## src/rtl/sm3_pkg.sv

```systemverilog
// Shared SM3 message-expansion definitions: FSM states, widths, round count and rotate amounts.
package sm3_pkg;

    localparam int WORD_W    = 32;
    localparam int BLOCK_W   = 512;
    localparam int WIN_DEPTH = 16;
    localparam int ROUNDS    = 64;
    localparam int J_W       = 7;

    // Rotate amounts used by the expansion recurrence and by P1
    localparam int ROT_7  = 7;
    localparam int ROT_15 = 15;
    localparam int ROT_23 = 23;

    typedef logic [WORD_W-1:0] word_t;
    typedef logic [J_W-1:0]    rnd_t;

    typedef enum logic [1:0] {
        ST_IDLE = 2'd0,
        ST_RUN  = 2'd1,
        ST_DONE = 2'd2
    } state_t;

    localparam rnd_t LAST_RND = rnd_t'(ROUNDS - 1);

    function automatic word_t rotl(input word_t x, input int unsigned n);
        return (x << n) | (x >> (WORD_W - n));
    endfunction

endpackage

```

## src/rtl/sm3_message_expander_if.sv

```systemverilog
// Block-in / round-word-out bus of the SM3 message expander.
// Vectors are [N-1:0]; the MSB is what the SM3 text calls bit 0, so W0 sits in input_block[511:480].
interface sm3_message_expander_if;
    import sm3_pkg::*;

    logic [BLOCK_W-1:0] input_block;
    logic               input_start;
    logic               input_ready;
    logic               output_valid;
    logic [WORD_W-1:0]  output_W;
    logic [WORD_W-1:0]  output_W1;
    logic [J_W-1:0]     output_j;
    logic               output_busy;
    logic               output_done;

    modport master (
        output input_block, input_start, input_ready,
        input  output_valid, output_W, output_W1, output_j, output_busy, output_done
    );

    modport slave (
        input  input_block, input_start, input_ready,
        output output_valid, output_W, output_W1, output_j, output_busy, output_done
    );

endinterface

```

## src/rtl/PermutationP1.sv

```systemverilog
// SM3 permutation P1(x) = x ^ rotl(x,15) ^ rotl(x,23); purely combinational.
// Zero latency, no flow control.
module PermutationP1
    import sm3_pkg::*;
(
    input  word_t x_i,
    output word_t y_o
);

    assign y_o = x_i ^ rotl(x_i, ROT_15) ^ rotl(x_i, ROT_23);

endmodule

```

## src/rtl/sm3_message_expander.sv

```systemverilog
// Streams the 64 SM3 round word pairs (W_j, W'_j) from a 16-word sliding window; first pair valid
// the cycle after start. input_ready low freezes window, j and outputs; valid is never retracted.
module sm3_message_expander
    import sm3_pkg::*;
(
    input  logic                   input_clk,
    input  logic                   input_rst_n,
    sm3_message_expander_if.slave  bus
);

    state_t state_q, state_d;
    word_t  win_q [WIN_DEPTH];
    word_t  win_d [WIN_DEPTH];
    rnd_t   j_q, j_d;

    logic   load;
    logic   hs;
    logic   last_hs;
    word_t  p1_in;
    word_t  p1_out;
    word_t  w_new;

    assign load    = (state_q == ST_IDLE) && bus.input_start;
    assign hs      = (state_q == ST_RUN) && bus.input_ready;
    assign last_hs = hs && (j_q == LAST_RND);

    // W_(j+16) from the window: win[k] currently holds W_(j+k)
    assign p1_in = win_q[0] ^ win_q[7] ^ rotl(win_q[13], ROT_15);

    PermutationP1 u_p1 (
        .x_i (p1_in),
        .y_o (p1_out)
    );

    assign w_new = p1_out ^ rotl(win_q[3], ROT_7) ^ win_q[10];

    always_comb begin
        state_d = state_q;
        case (state_q)
            ST_IDLE: if (bus.input_start) state_d = ST_RUN;
            ST_RUN:  if (last_hs)         state_d = ST_DONE;
            ST_DONE:                      state_d = ST_IDLE;
            default:                      state_d = ST_IDLE;
        endcase
    end

    // The last handshake leaves j at 63 so the counter can never wrap inside RUN
    always_comb begin
        win_d = win_q;
        j_d   = j_q;
        if (load) begin
            for (int k = 0; k < WIN_DEPTH; k++) begin
                win_d[k] = bus.input_block[BLOCK_W - 1 - k * WORD_W -: WORD_W];
            end
            j_d = '0;
        end else if (hs && !last_hs) begin
            for (int k = 0; k < WIN_DEPTH - 1; k++) begin
                win_d[k] = win_q[k + 1];
            end
            win_d[WIN_DEPTH - 1] = w_new;
            j_d = j_q + rnd_t'(1);
        end
    end

    always_ff @(posedge input_clk or negedge input_rst_n) begin
        if (!input_rst_n) begin
            state_q <= ST_IDLE;
            j_q     <= '0;
            for (int k = 0; k < WIN_DEPTH; k++) begin
                win_q[k] <= '0;
            end
        end else begin
            state_q <= state_d;
            j_q     <= j_d;
            win_q   <= win_d;
        end
    end

    assign bus.output_valid = (state_q == ST_RUN);
    assign bus.output_W     = win_q[0];
    assign bus.output_W1    = win_q[0] ^ win_q[4];
    assign bus.output_j     = j_q;
    assign bus.output_busy  = (state_q != ST_IDLE);
    assign bus.output_done  = (state_q == ST_DONE);

endmodule

```

## src/flat_wrapper.sv

```systemverilog
// flat-port wrapper written by rule: the top's interface ports become plain ports
module sm3_message_expander_flat import sm3_pkg::*;
  (input_clk, input_rst_n, bus_input_block, bus_input_start, bus_input_ready, bus_output_valid, bus_output_W, bus_output_W1, bus_output_j, bus_output_busy, bus_output_done);
  sm3_message_expander_if bus_i ();
  input  logic input_clk;
  input  logic input_rst_n;
  input wire logic [$bits(bus_i.input_block)-1:0] bus_input_block;
  input wire logic [$bits(bus_i.input_start)-1:0] bus_input_start;
  input wire logic [$bits(bus_i.input_ready)-1:0] bus_input_ready;
  output wire logic [$bits(bus_i.output_valid)-1:0] bus_output_valid;
  output wire logic [$bits(bus_i.output_W)-1:0] bus_output_W;
  output wire logic [$bits(bus_i.output_W1)-1:0] bus_output_W1;
  output wire logic [$bits(bus_i.output_j)-1:0] bus_output_j;
  output wire logic [$bits(bus_i.output_busy)-1:0] bus_output_busy;
  output wire logic [$bits(bus_i.output_done)-1:0] bus_output_done;
  assign bus_i.input_block = bus_input_block;
  assign bus_i.input_start = bus_input_start;
  assign bus_i.input_ready = bus_input_ready;
  assign bus_output_valid = bus_i.output_valid;
  assign bus_output_W = bus_i.output_W;
  assign bus_output_W1 = bus_i.output_W1;
  assign bus_output_j = bus_i.output_j;
  assign bus_output_busy = bus_i.output_busy;
  assign bus_output_done = bus_i.output_done;
  sm3_message_expander u_core (.input_clk(input_clk), .input_rst_n(input_rst_n), .bus(bus_i));
endmodule
```

## config.mk

```make
export PLATFORM = ihp-sg13g2
export DESIGN_NAME = sm3_message_expander_flat
export DESIGN_NICKNAME = d
export VERILOG_FILES = /design/src/rtl/sm3_pkg.sv /design/src/rtl/sm3_message_expander_if.sv /design/src/rtl/PermutationP1.sv /design/src/rtl/sm3_message_expander.sv /design/src/flat_wrapper.sv
export SDC_FILE = /design/constraint.sdc
export NUM_CORES = 1
export LEC_CHECK = 0
export ABC_CLOCK_PERIOD_IN_PS = 1500
export BUFFER_PORTS_ARGS = -buffer_cell sg13g2_buf_4
export CAP_MARGIN = 0
export CORE_MARGIN = 20
export CORE_UTILIZATION = 45
export DETAILED_ROUTE_END_ITERATION = 16
export PLACE_DENSITY_LB_ADDON = 0.1
export SLEW_MARGIN = 20
export SYNTH_ARGS = -nofsm -noshare
export SYNTH_HDL_FRONTEND = slang
export SYNTH_SLANG_ARGS = --single-unit
```

## constraint.sdc

```tcl
create_clock -name input_clk -period 1.5 [get_ports input_clk]
set_input_delay 0 -clock input_clk [delete_from_list [all_inputs] [get_ports input_clk]]
set_output_delay 0 -clock input_clk [all_outputs]
set_load 0.02 [all_outputs]
```

* After elaboration in Yosys (flattened, before gate mapping)
Index checks and enable logic that the tools add are counted.
** Word-level totals
- Register bits after elaboration :: 521
- Latch bits :: 0
- Bits in writable memories :: 0
- Memory bits (read-only) :: 0
- Output and inout port bits :: 74
- Logic and storage cells :: 51
- Memories kept :: 0
** Cells by class
- Add/subtract/negate cells :: 1
- $mul :: 0
- Divide/modulo/power cells :: 0
- $lt $le $gt $ge :: 0
- Equal/unequal tests :: 5
- Shift-type cells :: 0
- Muxes and demuxes :: 7
- Bitwise operators :: 11
- Reductions and logical operators :: 9
** Operator list (number)
- $mux 512 :: 2
- $xor 32x32->32 :: 7
- $or 32x15->32 :: 2
- $or 32x23->32 :: 1
- $or 32x7->32 :: 1
- $mux 7 :: 2
- $add 7x1->7 const B :: 1
- $eq 7x6->1 const B :: 1
- $logic_and 1x1->1 :: 4
- $mux 2 :: 2
- $pmux 2 s2 :: 1
- $reduce_bool 2->1 :: 2
- $eq 2x1->1 const B :: 1
- $eq 2x2->1 const B :: 1
- $logic_not 2->1 :: 1
- $ne 2x1->1 const B :: 1
- $ne 2x2->1 const B :: 1
- $reduce_and 2->1 :: 1
- $logic_not 1->1 :: 1

* Longest topological paths before layout
Gate-level depths: netlist of the first run.
- Depth after elaboration :: 9
- Gate-level depth with buffers :: 11
- Gate-level depth less buffers :: 5

* Cells and area by module
Synthesis of the first run repeated with hierarchy kept, for this count alone.
** Second synthesis, totals
- Cells, all modules :: 4215
- Area, all modules :: 61147.7 µm²
** By module, submodules not included
- sm3_message_expander :: times used 1, cells each 4151, area an instance 60218.7 µm², seq. area each 25523.2 µm²
- PermutationP1 :: times used 1, cells each 64, area an instance 929.0 µm², seq. area each 0.0 µm²

==> results of run 1 <==
-- critical path, stage by stage (launching register included) --
cell      delay, ps
dfrbpq_2        200
nand3_1         160
nor3_2          150
nor2_2           90
buf_8           100
buf_2           110
buf_1           200
mux2_1          180
mux2_1          120
-- per-layer routing --
metal | GRT usage (%) | up-vias | routed length [um]
Metal5 | 0 | - | 11
Metal4 | 0.328 | 2 | 3350
Metal3 | 21.6 | 405 | 66400
Metal2 | 35.2 | 10317 | 83800
Metal1 | - | 10413 | -
-- synthesized netlist by cell type, drive strengths merged --
library cell    n  area (um^2)
nand2           6         47.2
inv             4         21.8
mux2          960        17400
and4            1         14.5
nor2b           2         21.8
o21ai          34          308
a21o            1         12.7
nand3b          1         12.7
xor2           64          929
and2           32          290
xnor2         164         2380
nor4            2         21.8
nor2            7         54.4
a21oi           2         18.1
nor3            4         43.5
nand3           2         18.1
a22oi          32          347
dfrbpq        521        25500
buf           161         2850
or3             1         12.7
-- area by class of cell --
type	instances	area (um^2)
clock buffers	98	4450
multi-input cells	1315	22000
flip-flops and latches	521	25500
fillers	4619	37100
inverters	4	21.8
clock inverters	1	5.44
repair buffers	1486	20800
-- registers in the layout, indices dropped and copies added (netlist names) --
name	count
u_core.bus.output_W	32
u_core.state_q	2
u_core.bus.output_j	7
u_core.win_q	480
-- power breakdown --
| group | total [mW] | switching, mW | internal [mW] |
|---|---|---|---|
| clock | 14.1 | 4.59 | 9.48 |
| sequential | 33.3 | 4.81 | 28.5 |
| combinational | 25.6 | 11.3 | 14.2 |
-- metrics by stage --
stage / cells / hold WS [ps] / utilization (%) / power, mW / cell area (um^2)
4_1_cts: 3413 / 16.8 / 66.1 / 72.5 / 72600
3_3_place_gp: 2795 / 195 / 54.3 / 57.1 / 59700
5_1_grt: 3425 / 6.92 / 66.2 / 75.6 / 72800
2_1_floorplan: 2001 / 97.0 / - / 47.3 / 50300
3_5_place_dp: 2799 / 195 / 54.4 / 57.4 / 59700
6_report: 3425 / 82.9 / 66.2 / 72.9 / 72800
-- timing repair --
item                                    4_1_cts  5_1_grt
pin swaps                                     0        9
endpoints found under the hold margin       515        0
hold buffers                                514        0
endpoints found under the setup margin       22      176
gates resized for setup                       5       19
setup buffers                                 1       12
-- kinds of logic (layout without fill, tap and decap cells) --
kind of cell	after synthesis	in the layout	share of synthesized area (%)
muxes	960	960	34.6
DFF	521	521	50.7
xor gates and xnor gates	228	228	6.57
buffers and inverters	165	1589	5.70
AOI/OAI and AO/OA	69	69	1.36
and+or+nand+nor	58	58	1.07
-- path summary, 6_finish.rpt --
kind	endpoint	slack, ps	from	cells past startpoint
min	u_core.win_q[479]	80	bus_input_start	4
max reg2reg	u_core.win_q[81]	50	u_core.bus.output_j[4]	8
max	u_core.win_q[81]	50	u_core.bus.output_j[4]	8
min reg2reg	u_core.bus.output_j[6]	340	u_core.bus.output_j[6]	2
min in group asynchronous	u_core.win_q[435]	310	input_rst_n	2
max in group asynchronous	u_core.win_q[141]	540	input_rst_n	5
==> impl_results.md, run 1 <==
* Status: finished, violations left
* Violated checks: max-fanout violations
* Post-route setup slack at 51.6 ps
* Syn-to-layout area delta at 44.5%
* Num CTS Buffers at 83
* Endpoint class of the critical path: flop
* Setup TNS at 0 ps
* Critical Path RT at 1720 ps
* P per Cell Area at 1000 mW/mm^2
* WP data arrival at 1670 ps
* DP HPWL at 122000 um
* Number of remaining DRC errors at 0
* Pre-antenna DRT Iters at 4
* Largest net degree at the start of global routing at 17
* ANT cells at 0
* Clk pin slew, worst setup/hold paths at 20 ps
* Max IR drop VDD at 43200 uV
* Dpl ws at -99.0 ps
* Nature of the critical path startpoint: flop
* Most common cell after layout, fill and taps aside: mux2_1
* Fmax achieved at 690 MHz
* Wire length of the first global-routing pass at 212000 um
* Wirelength per Cell at 44.8 um
* RD Place Congestion at 0.624
* TritonCTS clock tree: built
* Clk sinks at 521
* Yosys reg bits at 521
* Max-fanout violation count at 1
* Synth Warn # at 1
* CTS Buffer Depth at 3
* Post-Syn Nets at 2517
* Setup violations, final at 0
* Final Skew at 13.5 ps
* Tap cells at 0
* Commonest non-fill, non-tap cells in the layout: 960 x mux2_1, 610 x buf_4, 517 x dfrbpq_1, 514 x dlygate4sd3_1, 256 x buf_1
* Final Hold Fails at 0
* Die height at 374 um
* Total Routing Usage GR at 13.9%
* HP Class: input pin to flop
* Post-Synthesis Mean Instance Area at 25.2 um^2
* Core Region at 0.110 mm^2
* Leakage at 3160 nW
* Pins over their slew limit at 0
* Final WL at 154000 um
* Initial antenna violation count at 0
* CTS root buf: buf_16
* Slew @ Worst Pin at 400 ps
* Tmin final at 1450 ps
* Share of layout cells above drive strength 1 at 24.0%
* Grt total ovfl at 0
* Register area share after synthesis at 50.7%
* Tcrit/Tclk final at 96.6%
* Nets at 3927
* Num ports at 590
* Yosys cell types at 28
* Detail Route Antenna Nets at 0
* Worst-path fanout max at 8
* Vias post-DR at 21137
* Max_cap viols at 0
* Starting Density at 45.8%
* CTS H-tree lvls at 4
* Via/cell ratio at 6.17
* Die area at 0.140 mm^2
* Cells after Synth at 2001
* Post-Syn Area at 0.0503 mm^2
* Port Buffers at 589
* Standard-cell row count at 87
* WS Path Type: flop to flop
* Max-slew headroom at 84.1%
* Latest clock arrival within the worst-skew pair at 340 ps
* DRT iter0 DRCs at 1169
* Die X at 374 um
* Vias in the first global route at 22684
No activity file was read; power rests on OpenSTA's default activity.
==> run 2, diff against run 1 <==
==> constraint.sdc (replaced) <==
create_clock -name input_clk -period 1.5 [get_ports input_clk]
set_input_delay 0.3 -clock input_clk [delete_from_list [all_inputs] [get_ports input_clk]]
set_output_delay 0.3 -clock input_clk [all_outputs]
set_load 0.02 [all_outputs]
==> run 2 against run 1 <==
Effect of this change:
- the flow still finishes with violations (max-fanout violations)
- global-route usage down 0.95 points
- register-to-register slack improved by 20 ps
- worst setup slack improved by 20 ps
- critical path depth grew 2
- utilization shrank 7.2 points
- fmax increased by 1.4%
- die area stayed put
- clock skew is 3.2 ps lower
- cell area down 11%
- via count fell by 12%
- largest power group unchanged
==> impl_results.md, run 2 (synthesis gave the netlist of run 1 again) <==
* Clk pwr share at 19.6% (+0.3 points)
* Sw power at 20.1 mW (-2.9%)
* Tmin final at 1430 ps (-19.9 ps)
* RSZ-0062 raised after global routing: yes
* Commonest non-fill, non-tap cells in the layout: 960 x mux2_1, 632 x buf_4, 518 x dfrbpq_1, 212 x buf_1, 164 x xnor2_1
* Max_cap viols at 0 (unchanged)
* CTS Hold Bufs at 0 (-100%)
* Final Hold Fails at 0 (unchanged)
* Latest clock arrival within the worst-skew pair at 340 ps (about the same)
* Final WL at 143000 um (-6.8%)
* Pins over their slew limit at 0 (unchanged)
* Share of layout cells above drive strength 1 at 29.9% (+5.9 points)
* CTS root buf: buf_16
* Port Buffers at 589 (unchanged)
* Setup violations, final at 0 (unchanged)
* DP HPWL at 122000 um (+0.33%)
* Number of remaining DRC errors at 0 (unchanged)
* Nature of the critical path startpoint: flop
* Nets at 3420 (-13%)
* Sw Ratio at 28.1% (-0.30 points)
* Critical R2R Launch: u_core.state_q[0]
* HP Class: input pin to flop
* Worst-path fanout max at 8 (unchanged)
* Fmax achieved at 700 MHz (+1.4%)
* Core Region at 0.110 mm^2 (unchanged)
* Grt total ovfl at 0 (unchanged)
* Most common cell after layout, fill and taps aside: mux2_1
* Final Skew at 10.3 ps (-3.20 ps)
* Starting Density at 45.8% (unchanged)
* Max-slew headroom at 85.0% (+0.99 points)
* TritonCTS clock tree: built
* Max IR drop VDD at 32900 uV (-24%)
* Total Routing Usage GR at 13.0% (-0.95 points)
* CTS H-tree lvls at 4 (unchanged)
* Vias in the first global route at 20543 (-9.4%)
* Hold slack final at 153 ps (+70.0 ps)
* Status: finished, violations left
* CP bufs+invs at 5 (+2)
* Pre-antenna DRT Iters at 4 (unchanged)
* Clk pin slew, worst setup/hold paths at 30 ps (about the same)
* Endpoint class of the critical path: flop
* Max-fanout violation count at 1 (unchanged)
* Logic pwr share at 34.0% (-1.1 points)
* Seq pwr share at 46.5% (+0.9 points)
* Largest net degree at the start of global routing at 17 (unchanged)
* P per Cell Area at 1100 mW/mm^2 (+10%)
* WS Path Type: flop to flop
* Clk sinks at 521 (unchanged)
* Syn-to-layout area delta at 28.8%
* Standard-cell row count at 87 (unchanged)
* Initial antenna violation count at 1 (+1)
* Num CTS Buffers at 83 (unchanged)
* Crit-path leading delay family: buffers and inverters
* Detail Route Antenna Nets at 0 (unchanged)
* Worst R2R Path Depth at 10 (+2)
* HP Start: bus_input_block[449]
* WP data arrival at 1640 ps (-30 ps)
* Leakage at 3460 nW (+9.4%)
* Die X at 374 um (unchanged)
* RD Place Congestion at 0.624 (about the same)
* Slew @ Worst Pin at 375 ps (-24.8 ps)
* Biggest register: u_core.win_q
* Worst-path cell chain: nor2b_2 > nand2_2 > nor2_2 > buf_8 > buf_4 > buf_16 > buf_8 > buf_4 > mux2_1 > mux2_1
* Die area at 0.140 mm^2 (unchanged)
* Tcrit/Tclk final at 95.2% (-1.3 points)
* Wire length of the first global-routing pass at 196000 um (-7.8%)
* CP max stage delay at 190 ps (about the same)
* DRT iter0 DRCs at 920 (-21%)
* Hold Path Sink: u_core.win_q[449]
* Tap cells at 0 (unchanged)
* Die height at 374 um (unchanged)
* CP max stage cell: dfrbpq_1
* Post-layout util at 59.0% (-7.2 points)
* Critical Path RT at 1710 ps (about the same)
* FF-to-FF setup slack at 70 ps (+20 ps)
* Via/cell ratio at 6.40 (+3.8%)
* WHS Path Cells at 2 (-2)
* Crit path from: u_core.state_q[0]
* Wirelength per Cell at 49.1 um (+9.4%)
* Cell Int Power at 51.5 mW (-1.4%)
* Crit Reg-Reg Endpoint: u_core.win_q[270]
* Max reg flops at 480 (unchanged)
* Violated checks: max-fanout violations
* Vias post-DR at 18689 (-12%)
* ANT cells at 0 (unchanged)
* CTS Buffer Depth at 3 (unchanged)
* Num ports at 590 (unchanged)
==> run 2: cell count changes in the layout (fill, tap and decap cells not counted), moves of 2 or more <==
cell           change
buf_16             +2
buf_8              +8
buf_4             +22
buf_1             -44
buf_2             +19
dlygate4sd3_1    -514
==> run 2: worst max path at each step <==
stage,cells past startpoint,to
finish,10,u_core.win_q[270]
global route,10,u_core.win_q[269]
CTS,3,bus_output_W1[9]
detailed placement,10,u_core.win_q[33]
global placement,8,u_core.win_q[444]
floorplan,10,u_core.bus.output_W[10]
==> run 2: metal layers <==
metal   up-vias  track usage (%)  wire (um)
Metal1     9394                -          -
Metal2     9046             31.6      76900
Metal3      247             21.2      64400
Metal4        2            0.101       1870
Metal5        -                0         15
==> run 2: power by group through the flow <==
stage / logic, mW / registers (mW) / clock network (mW)
2_1_floorplan: 16.7 / 30.6 / 0
3_3_place_gp: 23.8 / 33.4 / 0
3_5_place_dp: 24.1 / 33.4 / 0
4_1_cts: 24.3 / 33.3 / 14.0
5_1_grt: 26.0 / 33.9 / 14.5
6_report: 24.3 / 33.3 / 14.0
==> run 2: repair_timing <==
item	in CTS	in global routing
pin swaps	2	6
gates resized for setup	8	35
setup endpoints to repair	9	194
setup buffers	1	14
==> run 2: final cells by class <==
| cell class | instances | area [um^2] |
|---|---|---|
| clock buffer | 98 | 4450 |
| fill | 5282 | 45000 |
| timing repair buffer | 979 | 12900 |
| sequential | 521 | 25500 |
| multi-input combinational | 1315 | 22000 |
| inverter | 4 | 21.8 |
| clock inverter | 1 | 5.44 |
==> run 2: stage by stage <==
stage	power (mW)	setup slack (ps)	area (um^2)	instances	TNS (ps)
after floorplan	47.3	97.5	50300	2001	0
after global placement	57.2	52.1	60100	2805	0
after detailed placement	57.5	-126	60100	2807	-878
after CTS	71.6	2.72	64600	2906	0
after global routing	74.5	-20.9	64800	2918	-206
final	71.6	71.4	64800	2918	0
==> run 3, diff against run 2 <==
--- a/config.mk
+++ b/config.mk
@@ -5,7 +5,7 @@
 export SDC_FILE = /design/constraint.sdc
 export NUM_CORES = 1
 export LEC_CHECK = 0
-export ABC_CLOCK_PERIOD_IN_PS = 1500
+export ABC_CLOCK_PERIOD_IN_PS = 1400
 export BUFFER_PORTS_ARGS = -buffer_cell sg13g2_buf_4
 export CAP_MARGIN = 0
 export CORE_MARGIN = 20
==> constraint.sdc (replaced) <==
create_clock -name input_clk -period 1.4 [get_ports input_clk]
set_input_delay 0.28 -clock input_clk [delete_from_list [all_inputs] [get_ports input_clk]]
set_output_delay 0.28 -clock input_clk [all_outputs]
set_load 0.02 [all_outputs]
==> run 3 against run 2 <==
Effect of this change:
- the flow still finishes with violations (max-fanout violations)
- first-iteration DRC count increased by 11%
- combinational power increased by 11%
- sequential cell count is the same
- final cell count is 2.0% higher
- clock skew shrank 2.3 ps
- fmax grew 5.0%
- non-clock buffer count is 58 higher
- via count increased by 0.49%
- utilization is 1.1 points higher
- register-to-register slack got worse by 30 ps
- die area unchanged
- critical path depth shrank 5
==> impl_results.md, run 3 (synthesis gave the netlist of run 1 again) <==
* HP Start: bus_input_block[216]
* Placed Cells incl. Taps at 2853 (+1.6%)
* DP HPWL at 123000 um (+0.65%)
* HP Class: input pin to flop
* Worst R2R Path Depth at 5 (-5)
* Clk sinks at 521 (unchanged)
* Wirelength per Cell at 48.3 um (-1.5%)
* Max reg flops at 480 (unchanged)
* Largest net degree at the start of global routing at 17 (unchanged)
* DRT iter0 DRCs at 1020 (+11%)
* Die area at 0.140 mm^2 (unchanged)
* Vias post-DR at 18780 (+0.49%)
* RD Place Congestion at 0.625 (about the same)
* Vias in the first global route at 20773 (+1.1%)
* WP data arrival at 1570 ps (-70 ps)
* Slew @ Worst Pin at 401 ps (+26.3 ps)
* Hold Path Sink: u_core.win_q[216]
* Non-Filler Instances at 2976 (+2.0%)
* Critical Path RT at 1610 ps (-100 ps)
* Tap cells at 0 (unchanged)
* Die height at 374 um (unchanged)
* CTS root buf: buf_16
* Violated checks: max-fanout violations
* Placed Instance Area at 0.0607 mm^2 (+1.1%)
* CTS Buffer Depth at 3 (unchanged)
* Seq pwr share at 45.8% (-0.7 points)
* Number of remaining DRC errors at 0 (unchanged)
* Grt total ovfl at 0 (unchanged)
* Final instance area at 0.0660 mm^2 (+1.9%)
* Num CTS Buffers at 83 (unchanged)
* Total Routing Usage GR at 13.1% (+0.079 points)
* Pre-antenna DRT Iters at 5 (+1)
* Max_cap viols at 0 (unchanged)
* Wire length of the first global-routing pass at 197000 um (+0.52%)
* Final Hold Fails at 0 (unchanged)
* Cell Int Power at 55.8 mW (+8.3%)
* WHS Path Cells at 2 (unchanged)
* Crit path from: u_core.win_q[75]
* Endpoint class of the critical path: flop
* Most common cell after layout, fill and taps aside: mux2_1
* Sw Ratio at 28.1% (-0.050 points)
* TritonCTS clock tree: built
* Max-slew headroom at 84.0% (-1.0 points)
* Hold slack final at 131 ps (-21.7 ps)
* Crit Reg-Reg Endpoint: u_core.win_q[26]
* Initial antenna violation count at 0 (-1)
* Latest clock arrival within the worst-skew pair at 340 ps (about the same)
* CTS Hold Bufs at 0 (unchanged)
* Tmin final at 1360 ps (-68.0 ps)
* Nature of the critical path startpoint: flop
* Via/cell ratio at 6.31 (-1.5%)
* Starting Density at 45.8% (unchanged)
* Final Skew at 7.93 ps (-2.34 ps)
* Sw power at 21.8 mW (+8.1%)
* Biggest register: u_core.win_q
* Leakage at 3400 nW (-1.7%)
* Final WL at 144000 um (+0.42%)
* Standard-cell row count at 87 (unchanged)
* Syn-to-layout area delta at 31.2%
* Pins over their slew limit at 0 (unchanged)
* Max-fanout violation count at 1 (unchanged)
* Die X at 374 um (unchanged)
* Num ports at 590 (unchanged)
* Status: finished, violations left
* Share of layout cells above drive strength 1 at 30.3% (+0.43 points)
* Nets at 3478 (+1.7%)
* Max IR drop VDD at 45100 uV (+37%)
* Core Region at 0.110 mm^2 (unchanged)
* FF-to-FF setup slack at 40 ps (-30 ps)
* ANT cells at 0 (unchanged)
* Clk pwr share at 19.4% (-0.2 points)
* Worst-path fanout max at 3 (-5)
* Commonest non-fill, non-tap cells in the layout: 960 x mux2_1, 621 x buf_4, 515 x dfrbpq_1, 244 x buf_1, 164 x xnor2_1
* P per Cell Area at 1170 mW/mm^2 (+6.3%)
* Setup violations, final at 0 (unchanged)
* RSZ-0062 raised after global routing: yes
* Port Buffers at 589 (unchanged)
* Tcrit/Tclk final at 97.2% (+1.9 points)
* CTS H-tree lvls at 4 (unchanged)
* Fmax achieved at 735 MHz (+5.0%)
* Critical R2R Launch: u_core.win_q[75]
* Logic pwr share at 34.8% (+0.8 points)
* Clk pin slew, worst setup/hold paths at 30 ps (about the same)
* Detail Route Antenna Nets at 0 (unchanged)
* WS Path Type: flop to flop
[run 3: worst max-delay path, stage by stage (launching register included)]
cell      delay (ps)
dfrbpq_1         310
xnor2_1          150
xnor2_1          270
xnor2_1          270
xnor2_1          140
o21ai_1           90
[run 3: layout make-up]
class	instances	area [um^2]
Clock inverter	1	5.44
Sequential cell	521	25500
Fill cell	5260	43800
Inverter	4	21.8
Timing Repair Buffer	1037	14100
Clock buffer	98	4450
Multi-Input combinational cell	1315	22000
[run 3: per-stage QoR]
stage / setup WS [ps] / util, % / setup TNS, ps / total power, mW
2_1_floorplan: -2.45 / - / -49.1 / 50.7
3_3_place_gp: 27.6 / 55.2 / 0 / 61.7
3_5_place_dp: -184 / 55.3 / -4000 / 62.1
4_1_cts: 0.696 / 59.4 / 0 / 77.2
5_1_grt: -32.5 / 60.1 / -1050 / 80.6
6_report: 39.4 / 60.1 / 0 / 77.5
[run 3: routing by layer]
metal   routed length, um  vias to the layer above  global-route usage, %  share of wire [%]
Metal2              77100                     8985                   31.9                 54
Metal1                  -                     9535                      -                  -
Metal5                  6                        -                      0             0.0042
Metal3              64600                      256                   21.2                 45
Metal4               2060                        4                  0.173                1.4
[run 3: worst max-delay path by stage]
stage | depth (start not counted) | slack [ps] | endpoint
after global placement | 8 | 30 | u_core.win_q[106]
final | 5 | 40 | u_core.win_q[26]
after CTS | 3 | 0.7 | bus_output_W1[25]
after global routing | 9 | -30 | u_core.win_q[372]
after detailed placement | 10 | -180 | u_core.win_q[332]
after floorplan | 10 | -2 | u_core.bus.output_W[10]
[run 3: timing repair]
action / in CTS / in global routing
gates resized for setup: 18 / 60
gates cloned: 0 / 0
setup buffers: 1 / 33
pin swaps: 1 / 11
endpoints found under the setup margin: 37 / 235
[run 3: power by group through the flow]
stage	logic, mW	registers [mW]	clock network, mW
global route	28.8	36.2	15.6
finish	27.0	35.5	15.0
floorplan	17.9	32.8	0
CTS	26.6	35.6	15.0
detailed placement	26.4	35.6	0
global placement	26.2	35.5	0
